## src/rtl/e_tuple_delay_pkg.sv

```systemverilog
// Shared defaults and helpers for the parametrised tuple delay line.
// Holds default field widths and depth, the occupancy-counter width helper,
// and the stage record layout {valid, data} for the default tuple width.
package e_tuple_delay_pkg;

  localparam int DEF_A_W   = 4;
  localparam int DEF_B_W   = 4;
  localparam int DEF_DEPTH = 3;

  // Width of a counter that must hold 0..depth inclusive.
  function automatic int occ_width(input int depth);
    return $clog2(depth + 1);
  endfunction

  // One stage of the line at default widths: valid bit above the packed tuple.
  typedef struct packed {
    logic                       valid;
    logic [DEF_A_W+DEF_B_W-1:0] data;
  } stage_t;

endpackage

```

## src/rtl/e_delay_stage.sv

```systemverilog
// One delay stage: registered data word plus valid bit.
// Latency: 1 cycle. Backpressure: stall_i freezes data and valid; flush_i
// clears valid (even while stalled) and leaves data on its normal path.
// Ports: clk_i/rst_n_i (async active-low), stall_i, flush_i, data_i/valid_i in,
//        data_o/valid_o registered out.
module e_delay_stage #(
  parameter int W = 8
) (
  input  logic         clk_i,
  input  logic         rst_n_i,
  input  logic         stall_i,
  input  logic         flush_i,
  input  logic [W-1:0] data_i,
  input  logic         valid_i,
  output logic [W-1:0] data_o,
  output logic         valid_o
);

  // Same {valid, data} layout as the package stage_t, sized for this instance.
  typedef struct packed {
    logic         valid;
    logic [W-1:0] data;
  } rec_t;

  rec_t rec_q, rec_d;

  always_comb begin
    rec_d = rec_q;
    if (!stall_i) begin
      rec_d.data  = data_i;
      rec_d.valid = valid_i;
    end
    // Flush overrides stall for the valid bit only; data keeps its hold/load.
    if (flush_i) begin
      rec_d.valid = 1'b0;
    end
  end

  always_ff @(posedge clk_i or negedge rst_n_i) begin
    if (!rst_n_i) begin
      rec_q <= '0;
    end else begin
      rec_q <= rec_d;
    end
  end

  assign data_o  = rec_q.data;
  assign valid_o = rec_q.valid;

endmodule

```

## src/rtl/e_tuple_delay_n.sv

```systemverilog
// DEPTH-stage delay line for a 2-tuple {input1_i, input2_i} with output valid.
// Latency: DEPTH unstalled edges. Backpressure: stall_i freezes all stages,
// flush_i drops every in-flight valid (including the tuple being captured).
// Ports: clk_i, rst_n_i (async active-low), input1_i/input2_i/in_valid_i,
//        stall_i, flush_i, output__ (unmasked data), out_valid_o,
//        occ_o (valid-stage count, only when E_TUPLE_DELAY_OCC_EN is defined).
module e_tuple_delay_n
  import e_tuple_delay_pkg::*;
#(
  parameter int A_W   = DEF_A_W,
  parameter int B_W   = DEF_B_W,
  parameter int DEPTH = DEF_DEPTH
) (
  input  logic               clk_i,
  input  logic               rst_n_i,
  input  logic [A_W-1:0]     input1_i,
  input  logic [B_W-1:0]     input2_i,
  input  logic               in_valid_i,
  input  logic               stall_i,
  input  logic               flush_i,
  output logic [A_W+B_W-1:0] output__,
  output logic               out_valid_o
`ifdef E_TUPLE_DELAY_OCC_EN
  ,
  output logic [occ_width(DEPTH)-1:0] occ_o
`endif
);

  localparam int W = A_W + B_W;

  if (DEPTH < 1) begin : g_bad_depth
    $error("e_tuple_delay_n: DEPTH must be at least 1");
  end

  // Element k feeds stage k; element DEPTH is the last stage's output.
  logic [W-1:0] dat_chain [DEPTH+1];
  logic         vld_chain [DEPTH+1];

  assign dat_chain[0] = {input1_i, input2_i};
  assign vld_chain[0] = in_valid_i;

  for (genvar k = 0; k < DEPTH; k++) begin : g_stage
    e_delay_stage #(
      .W(W)
    ) u_stage (
      .clk_i   (clk_i),
      .rst_n_i (rst_n_i),
      .stall_i (stall_i),
      .flush_i (flush_i),
      .data_i  (dat_chain[k]),
      .valid_i (vld_chain[k]),
      .data_o  (dat_chain[k+1]),
      .valid_o (vld_chain[k+1])
    );
  end

  assign output__    = dat_chain[DEPTH];
  assign out_valid_o = vld_chain[DEPTH];

`ifdef E_TUPLE_DELAY_OCC_EN
  localparam int OW = occ_width(DEPTH);

  logic [OW-1:0] occ_q, occ_d;

  // Tracks the popcount of stage valids incrementally: one enters at stage 0,
  // one leaves from the last stage, flush empties everything.
  always_comb begin
    occ_d = occ_q;
    if (flush_i) begin
      occ_d = '0;
    end else if (!stall_i) begin
      occ_d = occ_q + OW'(in_valid_i) - OW'(out_valid_o);
    end
  end

  always_ff @(posedge clk_i or negedge rst_n_i) begin
    if (!rst_n_i) begin
      occ_q <= '0;
    end else begin
      occ_q <= occ_d;
    end
  end

  assign occ_o = occ_q;
`endif

endmodule

```

## config.mk

```make
export PLATFORM = ihp-sg13g2
export DESIGN_NAME = e_tuple_delay_n
export DESIGN_NICKNAME = d
export VERILOG_FILES = /design/src/rtl/e_tuple_delay_pkg.sv /design/src/rtl/e_delay_stage.sv /design/src/rtl/e_tuple_delay_n.sv
export SDC_FILE = /design/constraint.sdc
export NUM_CORES = 1
export LEC_CHECK = 0
export ABC_CLOCK_PERIOD_IN_PS = 1200
export BUFFER_PORTS_ARGS = -buffer_cell sg13g2_buf_2
export CAP_MARGIN = 5
export CELL_PAD_IN_SITES_DETAIL_PLACEMENT = 1
export CELL_PAD_IN_SITES_GLOBAL_PLACEMENT = 1
export CORE_MARGIN = 35
export CORE_UTILIZATION = 51
export CTS_BUF_LIST = sg13g2_buf_8
export CTS_CLUSTER_SIZE = 4
export DETAILED_ROUTE_END_ITERATION = 10
export GPL_TIMING_DRIVEN = 0
export PLACE_DENSITY_LB_ADDON = 0.1
export SYNTH_ARGS = -nofsm -noshare
export SYNTH_HDL_FRONTEND = slang
export SYNTH_SLANG_ARGS = --single-unit
export TNS_END_PERCENT = 1
```

## constraint.sdc

```tcl
create_clock -name clk_i -period 1.2 [get_ports clk_i]
set_input_delay 0.18 -clock clk_i [delete_from_list [all_inputs] [get_ports clk_i]]
set_output_delay 0.18 -clock clk_i [all_outputs]
set_load 0.05 [all_outputs]
```

**Yosys cells after proc, flatten, opt, wreduce, memory -nomap -nowiden**

Cells that the tools add are included.

- Bits in registers: 27
- Output and inout bits: 9
- Word-level logic and storage cells: 13

- Equal/unequal tests: 1
- Mux-type cells: 6

Operator list:

| cell | number |
|---|---|
| $mux W9 | 3 |
| $mux W1 | 3 |
| $ne A2 B1 Y1 const B | 1 |

**Logic depth before layout (Yosys ltp)**

Gate-level depths: netlist (run 1).

- Depth in word-level cells: 2
- Depth in mapped cells: 3
- Gate-level depth less buffers: 2

**Hierarchy**

Synthesis (run 1) repeated with hierarchy kept, for this count alone.

- Cells, all modules: 63
- Area total of the unflattened synthesis: 1986.8 um^2

Modules (own cells, without submodules):

| module | times used | cells an instance | area each (um^2) | seq. area each (um^2) |
|---|---|---|---|---|
| e_delay_stage | 3 | 21 | 662.3 | 440.9 |

**Worst setup path before layout (run 1)**

Ideal clock, no wire load.

- Path kind: flip-flop to flip-flop
- Start: register, netlist name g_stage[2].u_stage.valid_o
- End: register g_stage[2].u_stage.rec_q, in the netlist g_stage[2].u_stage.valid_o
- Arrival time: 0.448 ns
- Data required time: 1.078 ns
- Setup slack: 0.630 ns
- Cell stages (with the launch flop): 3
- Buffers on the path: 0
- Clock period less this slack: 0.570 ns
- Cell sequence: dfrbpq_1 > nand2_1 > a21oi_1

RTL lines:

| element | line | source |
|---|---|---|
| end signal: assignment | e_delay_stage.sv:43 | `rec_q <= rec_d;` |
| end: declaration | e_delay_stage.sv:25 | `rec_t rec_q, rec_d;` |

**Worst setup path in the final report (run 1)**

- Start: register g_stage[2].u_stage.rec_q, in the netlist g_stage[2].u_stage.data_o[6]
- End: output port output__[6]

RTL lines:

| element | line | source |
|---|---|---|
| end: declaration | e_tuple_delay_n.sv:21 | `output logic [A_W+B_W-1:0] output__,` |

No word-level cell between the ends.

==> flow_metrics.py, run 1 <==
metrics = {
    "outcome": {
        "outcome": "finished clean",
    },
    "sta": {
        "final.setup.tns_ns": 0,
        "slew_headroom_pct": 90.7,
        "rsz0062_at_grt": "no",
        "worst_slew_pin_slew_ns": 0.234,
        "fmax_ghz": 1.38,
        "skew_ns": 0.00110,
        "drv_fanout": 0,
        "finalWorstPathRequiredPeriod_ns": 0.726,
        "slew_violations": 0,
        "setup_viol": 0,
        "hold_viol": 0,
        "fin_crit_sh_pct": 60.5,
    },
    "flow_run": {
        "maxCapViolCount": 0,
    },
    "placed_design": {
        "gp_congestion": 0.487,
        "placed_cell_area_sq_um": 2220,
        "hpwl_microns": 2690,
        "port_buffers": 20,
    },
    "clock_tree": {
        "numCtsBuffers": 5,
        "tritoncts": "built",
        "clk_pin_slew_ns": 0.03,
        "cts_num_sinks": 27,
        "cts_setup_buffers": 0,
        "cts_hold_buffers": 0,
        "insertion_delay_ns": 0.14,
        "cts_root_buffer": "buf_8",
        "ctsResizeCount": 0,
        "cts_max_path_buffers": 2,
        "htreeDepth": 2,
    },
    "final_layout": {
        "multi_input_area_sq_um": 530,
        "area_growth_pct": 18.3,
        "antenna-diode-count": 0,
        "drive_gt1_share_pct": 36.2,
        "nets": 119,
        "ff_latch_area_sq_um": 1320,
        "stdcell_area_sq_um": 2340,
        "fill_cells": 201,
    },
    "die": {
        "rows": 15,
        "die-area_sq_um": 17500,
        "start_util_pct": 56.4,
        "core-area_sq_um": 3510,
        "nWellTaps": 0,
        "die_w_microns": 132,
        "die_height_microns": 132,
        "ios": 22,
    },
    "global_route": {
        "grt_max_degree": 9,
        "grt_pass1_vias": 692,
        "grtUsageTotal_pct": 2.70,
        "grt_pass1_wl_microns": 5000,
        "grt_util_metal2_pct": 6.50,
        "overflow": 0,
        "metal4_usage_pct": 0,
        "top_usage_layer": "Metal2",
        "grt_antenna_before_repair": 0,
        "metal3_usage_pct": 4.51,
    },
    "setup_path": {
        "critPathBufInv": 2,
        "cp_cell_sequence": "buf_1 -> buf_2",
        "endpoint_kind": "primary output",
        "timing.rr.start": "g_stage[0].u_stage.valid_o",
        "r2r_end": "g_stage[1].u_stage.valid_o",
        "crit_path_start_kind": "flip-flop",
        "cp_max_fo": 2,
        "cp-startpoint": "g_stage[2].u_stage.data_o[6]",
        "required_ns": 1.02,
        "cp_top_family": "buffers and inverters",
        "cp-endpoint": "output__[6]",
        "rr_worst_depth": 2,
        "r2r_setup_slack_ns": 0.75,
        "cp.arrival_ns": 0.55,
        "crit_cells": 2,
        "worst-setup-path-type": "reg -> out",
        "worst_path_largest_cell_delay_ns": 0.19,
        "cp_slowest_cell": "dfrbpq_1",
    },
    "logic_synthesis": {
        "ys.flop_type": "dfrbpq_1",
        "synth_area_leaders": "dfrbpq_1 67%, mux2_1 13%, mux2_2 10%, buf_8 3.6%, buf_1 2.9%",
        "synthesis.instances": 71,
        "yosysSeqAreaShare_pct": 66.8,
        "synth_seq_cells": 27,
        "postSynthAreaPerCell_sq_um": 27.9,
        "synth_area_sq_um": 1980,
        "synth_most_common_cell": "dfrbpq_1",
        "yosysWarnings": 1,
        "yosysTopAreaCell": "dfrbpq_1",
        "syn-num-nets": 84,
        "synthTopCellsByCount": "27 x dfrbpq_1, 14 x mux2_1, 10 x mux2_2, 8 x buf_1",
        "synth_top_area_share_pct": 66.8,
        "ys_types": 8,
    },
    "power": {
        "p_int_w": 0.00180,
        "irDropWorstVdd_mv": 2.51,
        "p_sw_share_pct": 18.0,
        "p_sw_w": 0.000395,
        "power_density_nw_per_um2": 935,
        "p_clk_share_pct": 23.5,
        "p_leak_nw": 80.3,
        "sequentialPowerShare_pct": 63.3,
        "p_comb_share_pct": 13.2,
    },
    "hold_path": {
        "hold_class": "in -> reg",
    },
    "drt": {
        "dr.first_iter.drc_count": 24,
        "routed_wirelength_microns": 3350,
        "vias": 614,
        "firstDrtPassIters": 2,
        "routedWlPerCell_microns": 31.9,
        "vias_per_cell": 5.85,
        "drcViolationCount": 0,
        "drtAntennaViolNets": 0,
    },
}
-- layout by cell type (no fill, tap or decap) --
master and instances:
dfrbpq_1 27, buf_2 20, buf_1 16, mux2_1 14, mux2_2 10, buf_8 8, nand2_1 3, nand2b_1 3
a21oi_1 3, inv_1 1
-- cell families (layout without fill, tap and decap cells) --
| group | count (synthesis) | count (layout) | synth area share, % |
|---|---|---|---|
| DFF | 27 | 27 | 66.8 |
| AOI/OAI and AO/OA | 3 | 3 | 1.37 |
| buffers and inverters | 11 | 45 | 6.50 |
| and+or+nand+nor | 6 | 6 | 2.47 |
| muxes | 24 | 24 | 22.9 |
-- through the flow --
stage	hold slack [ns]	std cells	setup WS [ns]	utilization, %	total power [W]
2_1_floorplan	0.233	71	0.630	-	0.00159
3_3_place_gp	0.277	91	0.484	61.6	0.00167
3_5_place_dp	0.287	99	0.402	63.3	0.00169
4_1_cts	0.158	105	0.456	66.8	0.00221
5_1_grt	0.162	105	0.430	66.8	0.00226
6_report	0.162	105	0.474	66.8	0.00219
-- power by group through the flow --
| stage | Sequential (W) | Combinational [W] | Clock, W |
|---|---|---|---|
| after global placement | 0.00139 | 0.000282 | 0 |
| after floorplan | 0.00138 | 0.000208 | 0 |
| after global routing | 0.00140 | 0.000311 | 0.000551 |
| final | 0.00139 | 0.000290 | 0.000514 |
| after detailed placement | 0.00140 | 0.000296 | 0 |
| after CTS | 0.00139 | 0.000297 | 0.000524 |
-- worst min path at each step --
stage / from / endpoint / slack, ns / cells after the start
after global routing: flush_i / g_stage[2].u_stage.valid_o / 0.16 / 2
after detailed placement: g_stage[2].u_stage.valid_o / g_stage[2].u_stage.valid_o / 0.29 / 2
after floorplan: flush_i / g_stage[0].u_stage.valid_o / 0.23 / 1
after CTS: flush_i / g_stage[2].u_stage.valid_o / 0.16 / 2
final: flush_i / g_stage[2].u_stage.valid_o / 0.16 / 2
after global placement: g_stage[1].u_stage.valid_o / g_stage[1].u_stage.valid_o / 0.28 / 2
-- flip-flops by register name, summed over array words and instances, names as in the netlist --
signal                   flops
g_stage.u_stage.data_o      24
g_stage.u_stage.valid_o      3
-- area by class of cell --
type,count,area share [%]
clock inverters,1,0.232
flip-flops and latches,27,56.4
multi-input cells,33,22.6
clock buffers,5,5.03
repair buffers,28,10.2
plain buffers,11,5.50
-- per-layer routing --
metal	wire length [microns]	vias to the layer above	part of all wire, %
Metal1	-	328	-
Metal2	1860	284	55
Metal3	1490	2	44
Metal4	2	0	0.060
Metal5	0	-	0
(Power assumes the default switching activity.)
==> run 2, diff against run 1 <==
ABC_CLOCK_PERIOD_IN_PS = 800   (was 1200)
CORE_UTILIZATION = 47   (was 51)
clock period = 0.8 ns   (was 1.2 ns; I/O delays follow)
==> run 2 against run 1 <==
Effect of this change:
- sequential power is 50% higher
- die area increased by 4.0%
- total power up 50%
- utilization is 7.0 points lower
- wire length down 0.84%
- sequential cell count unchanged
- combinational power up 50%
- register-to-register slack got worse by 0.41 ns
- critical path depth unchanged
- global-route usage is 0.086 points lower
- clock skew hardly changed
- sequential share of layout area unchanged
- largest cell class unchanged
- highest routed layer is now Metal3
==> flow_metrics.py, run 2 (synthesis gave the netlist of run 1 again) <==
metrics = {
    "sta": {
        "setup_viol": 0,
        "hold_viol": 0,
        "setup_ws_ns": 0.136,
        "final.setup.tns_ns": 0,
        "finalWorstPathRequiredPeriod_ns": 0.664,
        "slew_violations": 0,
        "fmax_ghz": 1.51,
        "fin_crit_sh_pct": 83.0,
        "drv_fanout": 0,
        "worst_slew_pin_slew_ns": 0.239,
        "rsz0062_at_grt": "no",
        "skew_ns": 0.000978,
        "slew_headroom_pct": 90.4,
    },
    "power": {
        "irDropWorstVdd_mv": 7.13,
        "p_leak_nw": 107,
        "power_density_nw_per_um2": 1400,
    },
    "clock_tree": {
        "clk_pin_slew_ns": 0.03,
        "numCtsBuffers": 5,
        "cts_root_buffer": "buf_8",
        "tritoncts": "built",
        "htreeDepth": 2,
        "cts_num_sinks": 27,
        "ctsResizeCount": 0,
        "insertion_delay_ns": 0.14,
        "cts_max_path_buffers": 2,
        "cts_hold_buffers": 0,
        "cts_setup_buffers": 0,
    },
    "die": {
        "core-area_sq_um": 3920,
        "start_util_pct": 50.6,
        "die_w_microns": 135,
        "ios": 22,
        "die_height_microns": 135,
        "die-area_sq_um": 18200,
        "nWellTaps": 0,
        "rows": 16,
    },
    "global_route": {
        "metal4_usage_pct": 0,
        "grt_util_metal2_pct": 6.28,
        "overflow": 0,
        "grt_pass1_vias": 682,
        "grt_antenna_before_repair": 0,
        "grt_max_degree": 9,
        "grt_pass1_wl_microns": 4970,
        "metal3_usage_pct": 4.39,
        "grtUsageTotal_pct": 2.62,
        "top_usage_layer": "Metal2",
    },
    "hold_path": {
        "hold_class": "in -> reg",
        "hp-start": "flush_i",
        "worst_hold_path.endpoint": "g_stage[2].u_stage.valid_o",
        "whs_path_depth": 2,
    },
    "drt": {
        "routed_wirelength_microns": 3320,
        "firstDrtPassIters": 2,
        "drcViolationCount": 0,
        "routedWlPerCell_microns": 31.6,
        "vias_per_cell": 5.73,
        "vias": 602,
        "drtAntennaViolNets": 0,
        "dr.first_iter.drc_count": 4,
    },
    "setup_path": {
        "required_ns": 0.68,
        "r2r_end": "g_stage[0].u_stage.valid_o",
        "timing.rr.start": "g_stage[0].u_stage.valid_o",
        "crit_path_start_kind": "flip-flop",
        "cp_max_fo": 2,
        "r2r_setup_slack_ns": 0.34,
        "rr_worst_depth": 2,
        "worst-setup-path-type": "reg -> out",
        "endpoint_kind": "primary output",
        "cp.arrival_ns": 0.54,
    },
    "placed_design": {
        "dp_cells": 99,
        "gp_congestion": 0.483,
        "place_ws_ns": 0.0506,
        "hpwl_microns": 2710,
        "port_buffers": 20,
    },
    "final_layout": {
        "layout_commonest_cell": "dfrbpq_1",
        "drive_gt1_share_pct": 36.2,
        "mostFrequentLayoutCells": "27 x dfrbpq_1, 20 x buf_2, 16 x buf_1",
        "fill_cells": 227,
        "largest_register_ffs": 24,
        "nets": 119,
        "area_growth_pct": 18.3,
        "antenna-diode-count": 0,
        "fin_cells": 105,
    },
    "outcome": {
        "outcome": "finished clean",
    },
    "flow_run": {
        "maxCapViolCount": 0,
    },
}
[run 2: power breakdown]
part / internal [W] / switching (W)
clock network: 0.000465 / 0.000301
registers: 0.00202 / 0.0000544
logic: 0.000208 / 0.000227
total: 0.00269 / 0.000582
[run 2: routing by layer]
metal	routed length (microns)	vias up
Metal2	1830	272
Metal5	0	-
Metal3	1490	0
Metal1	-	330
Metal4	0	0
[run 2: worst max-delay path, stage by stage, from the launching register on]
cell and delay [ns]:
dfrbpq_1 0.19, buf_1 0.07, buf_2 0.14
[run 2: worst max path at each step]
| stage | start | endpoint | slack (ns) | cells after the start |
|---|---|---|---|---|
| after global placement | rst_n_i | g_stage[2].u_stage.data_o[6] | 0.14 | 1 |
| after floorplan | g_stage[2].u_stage.valid_o | g_stage[2].u_stage.valid_o | 0.23 | 2 |
| after CTS | g_stage[2].u_stage.data_o[1] | output__[1] | 0.12 | 2 |
| after global routing | g_stage[2].u_stage.data_o[3] | output__[3] | 0.10 | 2 |
| final | g_stage[2].u_stage.data_o[5] | output__[5] | 0.14 | 2 |
| after detailed placement | stall_i | g_stage[1].u_stage.data_o[5] | 0.05 | 3 |
[run 2: layout make-up]
type	instances	area, sq um	share of cell area [%]
multi-input combinational	33	530	22.6
timing repair buffer	28	240	10.2
sequential	27	1320	56.4
clock buffer	5	118	5.03
clock inverter	1	5.44	0.232
buffer	11	129	5.50
[run 2: through the flow]
stage | instance area (sq um) | utilization (%) | hold slack, ns | total power, W
global route | 2340 | 59.8 | 0.122 | 0.00338
detailed placement | 2220 | 56.7 | 0.267 | 0.00254
global placement | 2160 | 55.2 | 0.251 | 0.00251
CTS | 2340 | 59.8 | 0.115 | 0.00331
finish | 2340 | 59.8 | 0.116 | 0.00328
floorplan | 1980 | - | 0.173 | 0.00239
